<file path="src/rtl/rv_pkg.sv">
// ---------------------------------------------------------------------------
// rv_pkg
// Shared RISC-V definitions for the fetch stage and the main controller decode.
//   - OP_* : 7-bit base opcodes recognised by the controller
//   - NOP_INSTR : canonical no-op (addi x0,x0,0) shown while no instruction is valid
//   - fetch_state_e : fetch sequencer states
//   - is_known_opcode() : true for the opcodes the controller decodes
// ---------------------------------------------------------------------------
package rv_pkg;

    localparam logic [6:0] OP_R      = 7'b0110011;
    localparam logic [6:0] OP_LOAD   = 7'b0000011;
    localparam logic [6:0] OP_STORE  = 7'b0100011;
    localparam logic [6:0] OP_BRANCH = 7'b1100011;
    localparam logic [6:0] OP_IMM    = 7'b0010011;
    localparam logic [6:0] OP_JALR   = 7'b1100111;
    localparam logic [6:0] OP_JAL    = 7'b1101111;

    localparam logic [31:0] NOP_INSTR = 32'h0000_0013;

    typedef enum logic [1:0] {
        S_IDLE = 2'd0,
        S_REQ  = 2'd1,
        S_HOLD = 2'd2
    } fetch_state_e;

    function automatic logic is_known_opcode(input logic [6:0] op);
        case (op)
            OP_R, OP_LOAD, OP_STORE, OP_BRANCH,
            OP_IMM, OP_JALR, OP_JAL: return 1'b1;
            default:                 return 1'b0;
        endcase
    endfunction

endpackage

</file>
<file path="src/rtl/instr_fetch_unit.sv">
// ---------------------------------------------------------------------------
// instr_fetch_unit
// Fetch stage: keeps the PC, fetches one word at a time from instruction
// memory over a req/ack handshake, buffers one instruction for decode behind a
// valid/ready handshake and honours PC redirects from branch/jump resolution.
//
// Ports
//   clk, rst_n        clock (rising edge), asynchronous active-low reset
//   imem_req/addr     fetch request and word address (stable while req high)
//   imem_ack/rdata    memory response, only meaningful while imem_req is high
//   redirect_valid/pc one-cycle redirect pulse and target (bits [1:0] ignored)
//   instr_valid       buffered instruction valid for decode
//   decode_ready      decode consumes the buffered instruction
//   instr/instr_pc    buffered instruction and its PC (NOP_INSTR while invalid)
//   opcode            instr[6:0]
//   opcode_known      instr_valid and opcode is one the controller decodes
// ---------------------------------------------------------------------------
module instr_fetch_unit #(
    parameter int unsigned       XLEN      = 32,
    parameter logic [XLEN-1:0]   RESET_PC  = '0,
    parameter logic [31:0]       NOP_INSTR = rv_pkg::NOP_INSTR
) (
    input  logic            clk,
    input  logic            rst_n,
    output logic            imem_req,
    output logic [XLEN-1:0] imem_addr,
    input  logic            imem_ack,
    input  logic [31:0]     imem_rdata,
    input  logic            redirect_valid,
    input  logic [XLEN-1:0] redirect_pc,
    output logic            instr_valid,
    input  logic            decode_ready,
    output logic [31:0]     instr,
    output logic [XLEN-1:0] instr_pc,
    output logic [6:0]      opcode,
    output logic            opcode_known
);

    import rv_pkg::*;

    localparam logic [XLEN-1:0] ALIGN_MASK = ~XLEN'(3);
    localparam logic [XLEN-1:0] RESET_ADDR = RESET_PC & ALIGN_MASK;

    fetch_state_e    state_q, state_d;
    logic [XLEN-1:0] pc_q, pc_d;
    // Address presented to memory; separate from pc so it can stay stable while
    // a redirect target is already latched into pc during an in-flight fetch.
    logic [XLEN-1:0] addr_q, addr_d;
    logic            drop_q, drop_d;
    logic [31:0]     instr_q, instr_d;
    logic [XLEN-1:0] instr_pc_q, instr_pc_d;
    logic            instr_valid_q, instr_valid_d;

    logic [XLEN-1:0] redirect_tgt;
    logic [XLEN-1:0] refetch_tgt;
    logic [XLEN-1:0] seq_pc;

    assign redirect_tgt = redirect_pc & ALIGN_MASK;
    // A redirect arriving with the ack beats a target latched earlier.
    assign refetch_tgt  = redirect_valid ? redirect_tgt : pc_q;
    assign seq_pc       = instr_pc_q + XLEN'(4);

    always_comb begin
        state_d       = state_q;
        pc_d          = pc_q;
        addr_d        = addr_q;
        drop_d        = drop_q;
        instr_d       = instr_q;
        instr_pc_d    = instr_pc_q;
        instr_valid_d = instr_valid_q;

        case (state_q)
            S_IDLE: begin
                state_d = S_REQ;
                if (redirect_valid) begin
                    pc_d   = redirect_tgt;
                    addr_d = redirect_tgt;
                end else begin
                    addr_d = pc_q;
                end
            end

            S_REQ: begin
                if (imem_ack) begin
                    if (drop_q || redirect_valid) begin
                        // Stale data: throw it away and refetch from the target.
                        pc_d   = refetch_tgt;
                        addr_d = refetch_tgt;
                        drop_d = 1'b0;
                    end else begin
                        instr_d       = imem_rdata;
                        instr_pc_d    = addr_q;
                        instr_valid_d = 1'b1;
                        state_d       = S_HOLD;
                    end
                end else if (redirect_valid) begin
                    // Memory still owns addr_q; remember the target until the ack.
                    drop_d = 1'b1;
                    pc_d   = redirect_tgt;
                end
            end

            S_HOLD: begin
                if (redirect_valid) begin
                    instr_valid_d = 1'b0;
                    instr_d       = NOP_INSTR;
                    pc_d          = redirect_tgt;
                    addr_d        = redirect_tgt;
                    state_d       = S_REQ;
                end else if (decode_ready) begin
                    instr_valid_d = 1'b0;
                    instr_d       = NOP_INSTR;
                    pc_d          = seq_pc;
                    addr_d        = seq_pc;
                    state_d       = S_REQ;
                end
            end

            default: state_d = S_IDLE;
        endcase
    end

    always_ff @(posedge clk or negedge rst_n) begin
        if (!rst_n) begin
            state_q       <= S_IDLE;
            pc_q          <= RESET_ADDR;
            addr_q        <= RESET_ADDR;
            drop_q        <= 1'b0;
            instr_q       <= NOP_INSTR;
            instr_pc_q    <= '0;
            instr_valid_q <= 1'b0;
        end else begin
            state_q       <= state_d;
            pc_q          <= pc_d;
            addr_q        <= addr_d;
            drop_q        <= drop_d;
            instr_q       <= instr_d;
            instr_pc_q    <= instr_pc_d;
            instr_valid_q <= instr_valid_d;
        end
    end

    assign imem_req     = (state_q == S_REQ);
    assign imem_addr    = addr_q;
    assign instr_valid  = instr_valid_q;
    assign instr        = instr_q;
    assign instr_pc     = instr_pc_q;
    assign opcode       = instr_q[6:0];
    assign opcode_known = instr_valid_q && is_known_opcode(instr_q[6:0]);

endmodule

</file>
<file path="config.mk">
export PLATFORM = ihp-sg13g2
export DESIGN_NAME = instr_fetch_unit
export DESIGN_NICKNAME = d
export VERILOG_FILES = /design/src/rtl/rv_pkg.sv /design/src/rtl/instr_fetch_unit.sv
export SDC_FILE = /design/constraint.sdc
export NUM_CORES = 1
export LEC_CHECK = 0
export BUFFER_PORTS_ARGS = -buffer_cell sg13g2_buf_2
export CORE_MARGIN = 24
export CORE_UTILIZATION = 49
export DETAILED_ROUTE_END_ITERATION = 8
export GPL_TIMING_DRIVEN = 0
export PLACE_DENSITY = 0.78
export RECOVER_POWER = 50
export SYNTH_ARGS = -nofsm -noshare
export SYNTH_HDL_FRONTEND = slang
export SYNTH_SLANG_ARGS = --single-unit
</file>
<file path="constraint.sdc">
create_clock -name clk -period 1.5 [get_ports clk]
set_clock_uncertainty 0.2 [all_clocks]
set_input_delay 0.075 -clock clk [delete_from_list [all_inputs] [get_ports clk]]
set_output_delay 0.075 -clock clk [all_outputs]
set_load 0.01 [all_outputs]
</file>
Word-level counts from Yosys, hierarchy flattened
Cells that the tools add are included.
Widths: inputs -> output; s select.
{ "word_totals": {"ff_bits": 132, "inputBits": 69, "word_cells": 64, "out_inout_bits": 106} }
{ "classes": {"n_reduce_logical": 13, "n_eq_ne": 15, "n_bitwise": 1, "muxes": 27, "addsub": 1} }
{ "ops": {"columns": ["op", "count"], "rows": [
  ["$mux 32", 10],
  ["$pmux 32 s3", 2],
  ["$pmux 32 s2", 1],
  ["$add 32x3->32 const B", 1],
  ["$eq 7x7->1 const B", 3],
  ["$eq 7x6->1 const B", 2],
  ["$reduce_and 3->1", 4],
  ["$mux 1", 8],
  ["$mux 2", 4],
  ["$reduce_and 4->1", 2],
  ["$eq 7x2->1 const B", 1],
  ["$eq 7x5->1 const B", 1],
  ["$reduce_or 7->1", 1],
  ["$ne 2x1->1 const B", 3],
  ["$pmux 2 s3", 1],
  ["$reduce_bool 2->1", 2],
  ["$ne 3x2->1 const B", 1],
  ["$ne 3x3->1 const B", 1],
  ["$reduce_bool 3->1", 1],
  ["$eq 2x1->1 const B", 1],
  ["$eq 2x2->1 const B", 1],
  ["$logic_not 2->1", 1],
  ["$ne 2x2->1 const B", 1],
  ["$pmux 1 s2", 1],
  ["3 further kinds", 3]
]} }

Longest topological paths before layout
Gate-level depths: netlist (run 1).
{ "logic_depth": {"ltp_word": 4, "mapped_depth": 10, "ltp_nobuf": 6} }

Least setup slack after synthesis (run 1)
No wires, ideal clock.
{ "synth_timing": {"path_type": "reg2reg", "start": "register instr_pc_q[2] (netlist: instr_pc[2])", "end": "register addr_q[27] (netlist: imem_addr[27])", "path_buffers": 3, "setup_time_ps": 120, "path_stages_with_launch": 9, "slack_ps": 14, "period_less_slack_ps": 1486, "t_arrival_ps": 1166, "required_ps": 1180, "cell_sequence": "dfrbpq_1 -> buf_8 -> and4_1 -> buf_8 -> and4_1 -> buf_8 -> and4_2 -> or4_1 -> and4_1"} }
{ "synth_between": {"elab_chain_len": 4} }
{ "synth_lines": {"columns": ["element", "line_no", "rtl"], "rows": [
  ["from (decl)", "instr_fetch_unit.sv:51", "logic [XLEN-1:0] instr_pc_q, instr_pc_d;"],
  ["from (signal assigned)", "instr_fetch_unit.sv:138", "instr_pc_q <= instr_pc_d;"],
  ["$add 32x3->32", "instr_fetch_unit.sv:61", "assign seq_pc = instr_pc_q + XLEN'(4);"],
  ["$mux 32", "instr_fetch_unit.sv:110", "end else if (decode_ready) begin"],
  ["$mux 32", "instr_fetch_unit.sv:104", "if (redirect_valid) begin"],
  ["$pmux 32 s3", "instr_fetch_unit.sv:72", "case (state_q)"],
  ["to (signal assigned)", "instr_fetch_unit.sv:135", "addr_q <= addr_d;"],
  ["to (decl)", "instr_fetch_unit.sv:48", "logic [XLEN-1:0] addr_q, addr_d;"]
]} }
No other way between the ends. The select of a mux whose other input is x is not followed.
A chain may end at the register's enable or synchronous reset.

Worst setup path after layout (run 1)
{ "layout_timing": {"start": "register instr_pc_q[8] (netlist: instr_pc[8])", "end": "register pc_q[22]"} }
{ "layout_between": {"elab_chain_len": 4} }
{ "layout_lines": {"columns": ["element", "line_no", "rtl"], "rows": [
  ["$add 32x3->32", "instr_fetch_unit.sv:61", null],
  ["$mux 32", "instr_fetch_unit.sv:110", null],
  ["$mux 32", "instr_fetch_unit.sv:104", null],
  ["$pmux 32 s3", "instr_fetch_unit.sv:72", null],
  ["to (signal assigned)", "instr_fetch_unit.sv:134", "pc_q <= pc_d;"],
  ["to (decl)", "instr_fetch_unit.sv:45", "logic [XLEN-1:0] pc_q, pc_d;"]
]} }
No other way between the ends. The select of a mux whose other input is x is not followed.

==> flow_summary.toml, run 1 <==
[synthesis]
post_synth_num_cell_types = 33
yosys.cell_count.top_type = "sg13g2_dfrbpq_1"
synth_seq_area_share = 0.5286
syn_area_mm2 = 0.01224
synthDominantAreaCellType = "sg13g2_dfrbpq_1"
synthTopCellsByArea = "sg13g2_dfrbpq_1 (53%), sg13g2_mux2_1 (5.8%), sg13g2_a22oi_1 (5.4%)"
synth_seq_cells = 132
synth.top_cell.area_share = 0.5286
syn_inst = 702
synthesis.nets = 771
top_cell_types_by_occurrence_after_synthesis = "sg13g2_dfrbpq_1 (132), sg13g2_inv_1 (69), sg13g2_a22oi_1 (61), sg13g2_a21oi_1 (57), sg13g2_o21ai_1 (49)"
flip_flop_cell_with_the_highest_count_after_synthesis = "sg13g2_dfrbpq_1"
synth.yosys.warnings = 1
syn_avg_cell_area_um2 = 17.43

[detailed_routing]
detail_route.vias_per_cell = 6.773
initialDrtViolationCount = 690
drt-wirelength-per-cell_um = 37.28
detailroute.via_count = 7484
antenna_left = 0
detail_route.drc_violations = 0
drt_pre_antenna_iters = 5
detailroute.wirelength.metal4_mm = 3.803
metal3_wirelength_mm = 17.88
routed_wirelength_mm = 41.19
metal2Wirelength_mm = 19.42

[clock_tree]
cts_root_buf = "sg13g2_buf_8"
clkLatencyLatePin_ns = 0.37
clk_transition_reported_paths_ns = 0.03
htree_num_levels = 5
cts.sink_count = 132
cts.path.max_buffers = 3
numCtsBuffers = 49
tritoncts_clock_tree = "built"

[setup_path]
cp_data_required_time_ns = 1.54
number_of_buffers_and_inverters_on_the_critical_path = 4
max_stage_delay_ns = 0.19
setup.worst_path.end_class = "register"
critPathArrivalTime_ns = 1.64
crit_path_max_fanout = 8
critPathKind = "reg -> reg"
reg2reg_setup_slack_ns = -0.09
cpMaxStageDelayCell = "sg13g2_dfrbpq_2"
cpLargestDelayFamily = "simple AND/OR/NAND/NOR gates"
critical_path.startpoint_type = "register"
timing.critical_path.cells = "and4_1 -> buf_8 -> and4_1 -> buf_8 -> buf_16 -> buf_16 -> nand4_1 -> mux2_1 -> nand3_1"

[cells_and_area]
post_layout_nonfiller_instances = 1105
drive_above_1_share = 0.2950
final.fill_count = 934
final_area_mm2 = 0.01850
antenna-diode-count = 0
multi_input_area_mm2 = 0.004834
regArea_mm2 = 0.006494
syn_to_final_growth_pct = 51.17
design.final.nets = 1172

[sta]
min_period_over_period = 1.063
pins_over_their_slew_limit = 0
report.final.setup_viol = 31
max-slew-margin-rel = 0.8790
grt_setup_unrepaired = "true"
fmax_mhz = 627.1
post-route-worst-setup-slack_ns = -0.09454
final.min_clock_period_ns = 1.595
fanout_violations = 1
tightestPinTransition_ns = 0.3035
fin_hold_ws_ns = 0.01415
report.final.hold_viol_count = 0

[placement]
hpwlAfterDp_mm = 26.92
placedCellCount = 941
numPortBuffers = 171
finalWeightedCongestion = 0.5851
instance_area_at_placement_mm2 = 0.01428

[pwr]
intPower_mw = 12.57
finalPower_mw = 17.40
power_density_mw_per_mm2 = 940.8
peakVddDrop_mv = 13.29
switchingPower_mw = 4.830
clock_power_share = 0.261
leakagePower_nw = 582.7
pwr-share-seq = 0.445
power.share.combinational = 0.294
power.switching_fraction = 0.2776

[status]
status = "finished, violations left"
failed_checks = "max-fanout violations, negative setup slack"

[global_routing]
gr-total-overflow = 0
first_global_vias = 7177
first_pass_grt_wire_length_mm = 57.75
grt_max_degree = 17
grt_use_total = 0.1235
grt_antenna_before_repair = 0

[die]
die_area_mm2 = 0.04245
top_level_ports = 175
horizontal_extent_of_the_die_um = 206.0
fp.dieH_um = 206.0
taps = 0
row_count = 41
start_util = 0.5000
placeableCoreArea_mm2 = 0.02447

[job]
drv.max_cap_violation_count = 0

[min_path]
hp-class = "in -> reg"
==> cells in the final DEF, fill, tap and decap left out, drive strengths merged <==
cell type	synthesis	final
and4	11	11
xnor2	9	9
mux2	39	39
or4	3	3
dlygate4sd3	0	65
nand3	14	14
a21o	5	5
a221oi	7	7
inv	70	74
nor3	19	19
a22oi	61	61
nor2	30	30
nand4	11	11
nand2b	5	5
xor2	7	7
and2	18	18
a21oi	57	57
nand3b	4	4
nor2b	9	9
or2	4	4
or3	3	3
o21ai	49	49
nor4	12	12
buf	66	400
dfrbpq	132	132
nand2	46	46
and3	11	11
==> tightest hold or removal path, stage by stage <==
cell,delay [ns]
sg13g2_dlygate4sd3_1,0.35
sg13g2_buf_2,0.07
sg13g2_o21ai_1,0.05
==> flip-flops by register name, indices dropped and copies added (netlist names) <==
register,count
instr,32
pc_q,32
state_q,2
imem_addr,32
instr_pc,32
instr_valid,1
drop_q,1
==> stage by stage <==
step | utilization | setup TNS, ns | worst slack (ns)
after floorplan | - | 0 | 0.01408
after global placement | 0.5633 | -80.35 | -0.6384
after detailed placement | 0.5835 | -52.97 | -0.7600
after CTS | 0.7230 | -0.4807 | -0.05920
after global routing | 0.7558 | -4.059 | -0.1313
final | 0.7558 | -1.340 | -0.09454
==> power by group through the flow <==
stage / clock network, mW / logic (mW) / registers (mW)
finish: 4.54 / 5.12 / 7.75
global route: 4.71 / 5.50 / 7.84
CTS: 4.51 / 4.65 / 7.66
detailed placement: 0 / 4.09 / 7.69
global placement: 0 / 3.88 / 7.66
floorplan: 0 / 1.99 / 7.72
==> final cells by class <==
type / instances / area share
timing repair buffer: 360 / 0.2329
clock buffer: 49 / 0.08131
clock inverter: 4 / 0.001177
multi-input combinational: 434 / 0.2613
inverter: 70 / 0.02217
sequential: 132 / 0.3511
buffer: 56 / 0.05012
==> cell families (layout without fill, tap and decap cells) <==
logic type | after synthesis | count (layout) | share of synthesized area
AND/OR/NAND/NOR | 200 | 200 | 0.1545
AO/OA/AOI/OAI | 179 | 179 | 0.1462
buffers and inverters | 136 | 539 | 0.09388
flip-flops | 132 | 132 | 0.5286
multiplexers | 39 | 39 | 0.05784
XOR/XNOR | 16 | 16 | 0.01898
==> worst paths after layout <==
kind,from,endpoint,depth (start not counted)
min reg2reg,imem_addr[22]$_DFFE_PN0P_,instr_pc[22]$_DFFE_PN0P_,2
max,instr_pc[8]$_DFFE_PN0P_,pc_q[22]$_DFFE_PN0P_,9
max reg2reg,instr_pc[8]$_DFFE_PN0P_,pc_q[22]$_DFFE_PN0P_,9
min,imem_rdata[0],instr[0]$_DFFE_PN1P_,3
max in group asynchronous,rst_n,imem_addr[31]$_DFFE_PN0P_,6
min in group asynchronous,rst_n,pc_q[1]$_DFFE_PN0P_,3
==> repair_timing <==
| item | in CTS | in global routing |
|---|---|---|
| hold endpoints to repair | 100 | 0 |
| hold buffers | 65 | 0 |
| pin swaps | 36 | 58 |
| endpoints found under the setup margin | 123 | 109 |
| resized for setup | 119 | 83 |
| setup buffers | 31 | 25 |
==> metal layers <==
metal   share of wire  global-route usage  vias up
Metal1              -                   -     3380
Metal2           0.47              0.2997     3576
Metal3           0.43              0.1970      516
Metal4          0.092            0.009393       12
Metal5         0.0021                   0        -
Power figures use the tool's default switching activity.
==> inputs of run 2 (changes only) <==
- PLACE_DENSITY: 0.78 -> unset
- PLACE_DENSITY_LB_ADDON: unset -> 0.25
==> flow_summary.toml, run 2 (synthesis results as in run 1) <==
[sta]
report.final.setup_viol = 24
max-slew-margin-rel = 0.8819
fanout_violations = 1
report.final.hold_viol_count = 0
grt_setup_unrepaired = "true"
sum_neg_setup_slack_ns = -0.8291
final.min_clock_period_ns = 1.594
pins_over_their_slew_limit = 0
fmax_mhz = 627.3
tightestPinTransition_ns = 0.2961
min_period_over_period = 1.063
fin_hold_ws_ns = 0.03211
post-route-worst-setup-slack_ns = -0.09424

[die]
taps = 0
horizontal_extent_of_the_die_um = 206.0
row_count = 41
placeableCoreArea_mm2 = 0.02447
die_area_mm2 = 0.04245
top_level_ports = 175
start_util = 0.5000
fp.dieH_um = 206.0

[setup_path]
critPathKind = "reg -> reg"
cp_data_required_time_ns = 1.54
setup.worst_path.end_class = "register"
critical_path.startpoint_type = "register"
r2r_worst_path_depth = 7
critPathArrivalTime_ns = 1.64
crit_path_max_fanout = 4

[clock_tree]
tritoncts_clock_tree = "built"
clkLatencyLatePin_ns = 0.37
htree_num_levels = 5
cts.path.max_buffers = 3
cts_root_buf = "sg13g2_buf_8"
numCtsBuffers = 49
clk_transition_reported_paths_ns = 0.03
cts.sink_count = 132

[detailed_routing]
drt_pre_antenna_iters = 5
detailroute.wirelength.metal4_mm = 2.502
antenna_left = 0
metal2Wirelength_mm = 19.31
detail_route.vias_per_cell = 6.519
metal3_wirelength_mm = 17.43
drt-wirelength-per-cell_um = 35.41
routed_wirelength_mm = 39.41
detail_route.drc_violations = 0
detailroute.via_count = 7256
initialDrtViolationCount = 541

[min_path]
min_delay_path_depth = 3
hp-class = "in -> reg"

[placement]
instance_area_at_placement_mm2 = 0.01427
numPortBuffers = 171
finalWeightedCongestion = 0.5877
hpwlAfterDp_mm = 27.27

[pwr]
leakagePower_nw = 575.4
clock_power_share = 0.262
switchingPower_mw = 4.689
pwr-share-seq = 0.449
power_density_mw_per_mm2 = 932.3
peakVddDrop_mv = 10.60
power.switching_fraction = 0.2732
intPower_mw = 12.47
finalPower_mw = 17.16
power.share.combinational = 0.288

[global_routing]
grt_use_total = 0.1186
gr-total-overflow = 0
grt_max_degree = 17
grt_antenna_before_repair = 0
first_global_vias = 7041
first_pass_grt_wire_length_mm = 55.66

[cells_and_area]
final_area_mm2 = 0.01841
design.final.nets = 1180
drive_above_1_share = 0.2480
syn_to_final_growth_pct = 50.43
final_common_cell = "sg13g2_buf_1"
layout_common_cells = "sg13g2_buf_1 (187), sg13g2_dfrbpq_1 (120), sg13g2_buf_2 (102)"
antenna-diode-count = 0

[job]
drv.max_cap_violation_count = 0

[status]
failed_checks = "max-fanout violations, negative setup slack"
status = "finished, violations left"
run 2: critical path: stages, from the launching register on:
cell	delay [ns]
sg13g2_dfrbpq_1	0.22
sg13g2_and3_1	0.20
sg13g2_and4_1	0.21
sg13g2_buf_8	0.09
sg13g2_buf_8	0.07
sg13g2_nand4_1	0.17
sg13g2_mux2_1	0.21
sg13g2_nor3_2	0.09
run 2: repair_timing:
| action | in CTS | in global routing |
|---|---|---|
| setup endpoints to repair | 125 | 102 |
| setup buffers | 38 | 25 |
| pin swaps | 37 | 42 |
| endpoints found under the hold margin | 102 | 0 |
| hold buffers | 66 | 0 |
| gates resized for setup | 118 | 79 |
run 2: cell type report:
cell class,count,area [µm²]
inverter,70,393.7
clock buffer,49,1504
fill,985,6067
sequential,132,6488
buffer,57,929.0
clock inverter,4,21.77
timing repair buffer,367,4242
multi-input combinational,434,4828
run 2: layer usage:
layer / vias up / GRT usage / share of wire
Metal4: 14 / 0.004801 / 0.063
Metal3: 417 / 0.1930 / 0.44
Metal1: 3389 / - / -
Metal2: 3436 / 0.2868 / 0.49
Metal5: - / 0 / 0.0042
run 2: power by group through the flow:
| stage | sequential [mW] | clock [mW] | combinational (mW) |
|---|---|---|---|
| after floorplan | 7.72 | 0 | 1.99 |
| after global placement | 7.69 | 0 | 3.89 |
| after detailed placement | 7.69 | 0 | 4.10 |
| after CTS | 7.67 | 4.49 | 4.68 |
| after global routing | 7.83 | 4.68 | 5.33 |
| final | 7.71 | 4.50 | 4.95 |
run 2: worst paths after layout:
kind	from	to	slack (ns)
hold reg to reg	pc_q[7]$_DFFE_PN0P_	pc_q[7]$_DFFE_PN0P_	0.09
setup reg to reg	instr_pc[15]$_DFFE_PN0P_	pc_q[21]$_DFFE_PN0P_	-0.09
setup / recovery	instr_pc[15]$_DFFE_PN0P_	pc_q[21]$_DFFE_PN0P_	-0.09
min in group asynchronous	rst_n	pc_q[0]$_DFFE_PN0P_	0.40
max in group asynchronous	rst_n	imem_addr[13]$_DFFE_PN0P_	0.12
hold / removal	imem_ack	drop_q$_DFFE_PN0P_	0.03
run 2: stage by stage:
stage | instances | setup WS [ns] | util
floorplan | 702 | 0.01408 | -
finish | 1113 | -0.09424 | 0.7521
global placement | 873 | -0.6609 | 0.5633
detailed placement | 940 | -0.7716 | 0.5832
global route | 1113 | -0.1212 | 0.7521
CTS | 1091 | -0.05838 | 0.7269
==> inputs of run 3 (changes only) <==
- ABC_AREA: unset -> 1
- CORE_UTILIZATION: 49 -> 48
==> flow_summary.toml, run 3 <==
[status]
status = "finished, violations left"
failed_checks = "max-fanout violations, negative setup slack"

[placement]
numPortBuffers = 171
finalWeightedCongestion = 0.5684
dp_slack_ns = -1.798
placedCellCount = 891
hpwlAfterDp_mm = 23.37
instance_area_at_placement_mm2 = 0.01306

[die]
horizontal_extent_of_the_die_um = 200.0
die_area_mm2 = 0.04000
top_level_ports = 175
row_count = 39
start_util = 0.4959
placeableCoreArea_mm2 = 0.02236
fp.dieH_um = 200.0
taps = 0

[min_path]
hold_path_startpoint = "imem_rdata[1]"
hp-class = "in -> reg"
timing.hold.worst_endpoint = "instr[1]$_DFFE_PN1P_"
min_delay_path_depth = 3

[pwr]
power_density_mw_per_mm2 = 985.9
peakVddDrop_mv = 10.91
leakagePower_nw = 499.6

[clock_tree]
cts.sink_count = 132
tritoncts_clock_tree = "built"
clkLatencyLatePin_ns = 0.38
htree_num_levels = 5
numCtsBuffers = 49
cts_root_buf = "sg13g2_buf_8"
clk_transition_reported_paths_ns = 0.03
cts.path.max_buffers = 3

[setup_path]
critical_path.startpoint_type = "register"
r2r_worst_path_depth = 20
crit_path_max_fanout = 4
reg2reg_to = "pc_q[31]$_DFFE_PN0P_"
critPathArrivalTime_ns = 2.87
cp_data_required_time_ns = 1.57
critPathKind = "reg -> reg"
reg2reg_setup_slack_ns = -1.30
setup.worst_path.end_class = "register"
rr_startpoint = "instr_pc[4]$_DFFE_PN0P_"

[sta]
max-slew-margin-rel = 0.8933
post-route-worst-setup-slack_ns = -1.304
fin_hold_ws_ns = 0.03330
sum_neg_setup_slack_ns = -35.97
final.min_clock_period_ns = 2.804
min_period_over_period = 1.870
fanout_violations = 1
tightestPinTransition_ns = 0.2674
pins_over_their_slew_limit = 0
report.final.hold_viol_count = 0
report.final.setup_viol = 64
grt_setup_unrepaired = "true"
fmax_mhz = 356.6

[synthesis]
synthDominantAreaCellType = "sg13g2_dfrbpq_1"
synth.top_cell.area_share = 0.5832
synthTopCellsByArea = "sg13g2_dfrbpq_1 (58%), sg13g2_o21ai_1 (9.2%), sg13g2_nand2_1 (7.0%)"
synth_seq_area_share = 0.5832
top_cell_types_by_occurrence_after_synthesis = "sg13g2_dfrbpq_1 (132), sg13g2_o21ai_1 (112), sg13g2_nand2_1 (107), sg13g2_inv_1 (83), sg13g2_nor2_1 (55)"
yosys.cell_count.top_type = "sg13g2_dfrbpq_1"
flip_flop_cell_with_the_highest_count_after_synthesis = "sg13g2_dfrbpq_1"
post_synth_num_cell_types = 26
syn_inst = 664
syn_avg_cell_area_um2 = 16.70
synth_seq_cells = 132
syn_area_mm2 = 0.01109
synth.yosys.warnings = 1
synthesis.nets = 733

[global_routing]
gr-total-overflow = 0
grt_use_total = 0.1114
grt_antenna_before_repair = 0
grt_max_degree = 17
first_global_vias = 6662
first_pass_grt_wire_length_mm = 49.63

[detailed_routing]
drt-wirelength-per-cell_um = 32.37
antenna_left = 0
drt_pre_antenna_iters = 5
detail_route.drc_violations = 0
metal3_wirelength_mm = 14.90
detailroute.via_count = 6601
routed_wirelength_mm = 35.19
detailroute.wirelength.metal4_mm = 1.952
metal2Wirelength_mm = 18.31
initialDrtViolationCount = 545
detail_route.vias_per_cell = 6.073

[cells_and_area]
antenna-diode-count = 0
final_area_mm2 = 0.01726
design.final.nets = 1153
layout_common_cells = "sg13g2_buf_1 (182), sg13g2_dfrbpq_1 (127), sg13g2_o21ai_1 (112)"
syn_to_final_growth_pct = 55.66
final_common_cell = "sg13g2_buf_1"
drive_above_1_share = 0.2557
post_layout_nonfiller_instances = 1087

[job]
drv.max_cap_violation_count = 0
## run 3: cell count changes in the layout (fill, tap and decap cells not counted), moves of 9 or more
cell and delta:
sg13g2_mux2_1 -14, sg13g2_nand2_1 +40, sg13g2_nor2_1 +18, sg13g2_buf_8 -22, sg13g2_a21oi_2 -9, sg13g2_and2_1 -14
sg13g2_and3_1 -10, sg13g2_a22oi_1 -39, sg13g2_o21ai_1 +63, sg13g2_a21oi_1 -19, sg13g2_nand2_2 +28
## run 3: per-stage QoR
step	power, mW	util
global route	17.73	0.7720
floorplan	9.423	-
global placement	11.14	0.5659
finish	17.02	0.7720
CTS	16.54	0.7468
detailed placement	11.44	0.5841
## run 3: layout make-up
cell class,instances,area [µm²]
buffer,36,553.4
clock buffer,50,1511
clock inverter,4,21.77
fill,894,5098
inverter,84,493.5
multi-input combinational,409,3945
sequential,132,6476
timing repair buffer,372,4262
## run 3: layer usage
layer,share of wire,global-route usage,up-vias
Metal3,0.42,0.1715,307
Metal2,0.52,0.2802,3166
Metal1,-,-,3124
Metal5,0.00077,0,-
Metal4,0.055,0.006467,4
## run 3: worst max-delay path by stage
stage	startpoint	endpoint	cells past startpoint
2_1_floorplan	instr_pc[3]$_DFFE_PN0P_	imem_addr[31]$_DFFE_PN0P_	16
3_3_place_gp	instr_pc[2]$_DFFE_PN0P_	pc_q[31]$_DFFE_PN0P_	16
3_5_place_dp	instr_pc[2]$_DFFE_PN0P_	imem_addr[31]$_DFFE_PN0P_	16
4_1_cts	instr_pc[2]$_DFFE_PN0P_	imem_addr[31]$_DFFE_PN0P_	19
5_1_grt	instr_pc[2]$_DFFE_PN0P_	imem_addr[29]$_DFFE_PN0P_	19
6_report	instr_pc[4]$_DFFE_PN0P_	pc_q[31]$_DFFE_PN0P_	20
## run 3: what timing repair did
item	CTS	global route
pin swaps	20	32
cloned	0	0
gates resized for setup	90	103
setup endpoints to repair	122	100
setup buffers	114	44
hold buffers	68	3
endpoints found under the hold margin	98	3
## run 3: critical path, stage by stage (launching register included)
cell and delay, ns:
sg13g2_dfrbpq_2 0.19, sg13g2_nand3_1 0.16, sg13g2_nor3_2 0.11, sg13g2_buf_2 0.11, sg13g2_nand4_1 0.08, sg13g2_buf_2 0.12, sg13g2_nor3_2 0.11, sg13g2_nand4_1 0.19
sg13g2_nor3_2 0.18, sg13g2_nand4_1 0.13, sg13g2_buf_2 0.12, sg13g2_nor3_2 0.11, sg13g2_nand4_1 0.14, sg13g2_buf_4 0.12, sg13g2_nor3_2 0.14, sg13g2_nand3_1 0.16
sg13g2_nand2b_2 0.05, sg13g2_nand3_1 0.10, sg13g2_nand2_2 0.08, sg13g2_nand2_2 0.06, sg13g2_nand2_2 0.03
## run 3: logic make-up (layout without fill, tap and decap cells)
kind of cell           after synthesis  after routing  synth area share
AO/OA/AOI/OAI                      164            164            0.1382
AND/OR/NAND/NOR                    217            217            0.1571
multiplexers                        25             25           0.04091
buffers and inverters              123            546           0.07674
flip-flops                         132            132            0.5832
XOR/XNOR                             3              3          0.003927
## run 3: power by group
| group | switching, mW | internal [mW] | total (mW) |
|---|---|---|---|
| logic | 2.52 | 2.30 | 4.82 |
| clock network | 1.36 | 3.17 | 4.53 |
| registers | 0.724 | 6.94 | 7.67 |
| total | 4.60 | 12.4 | 17.0 |
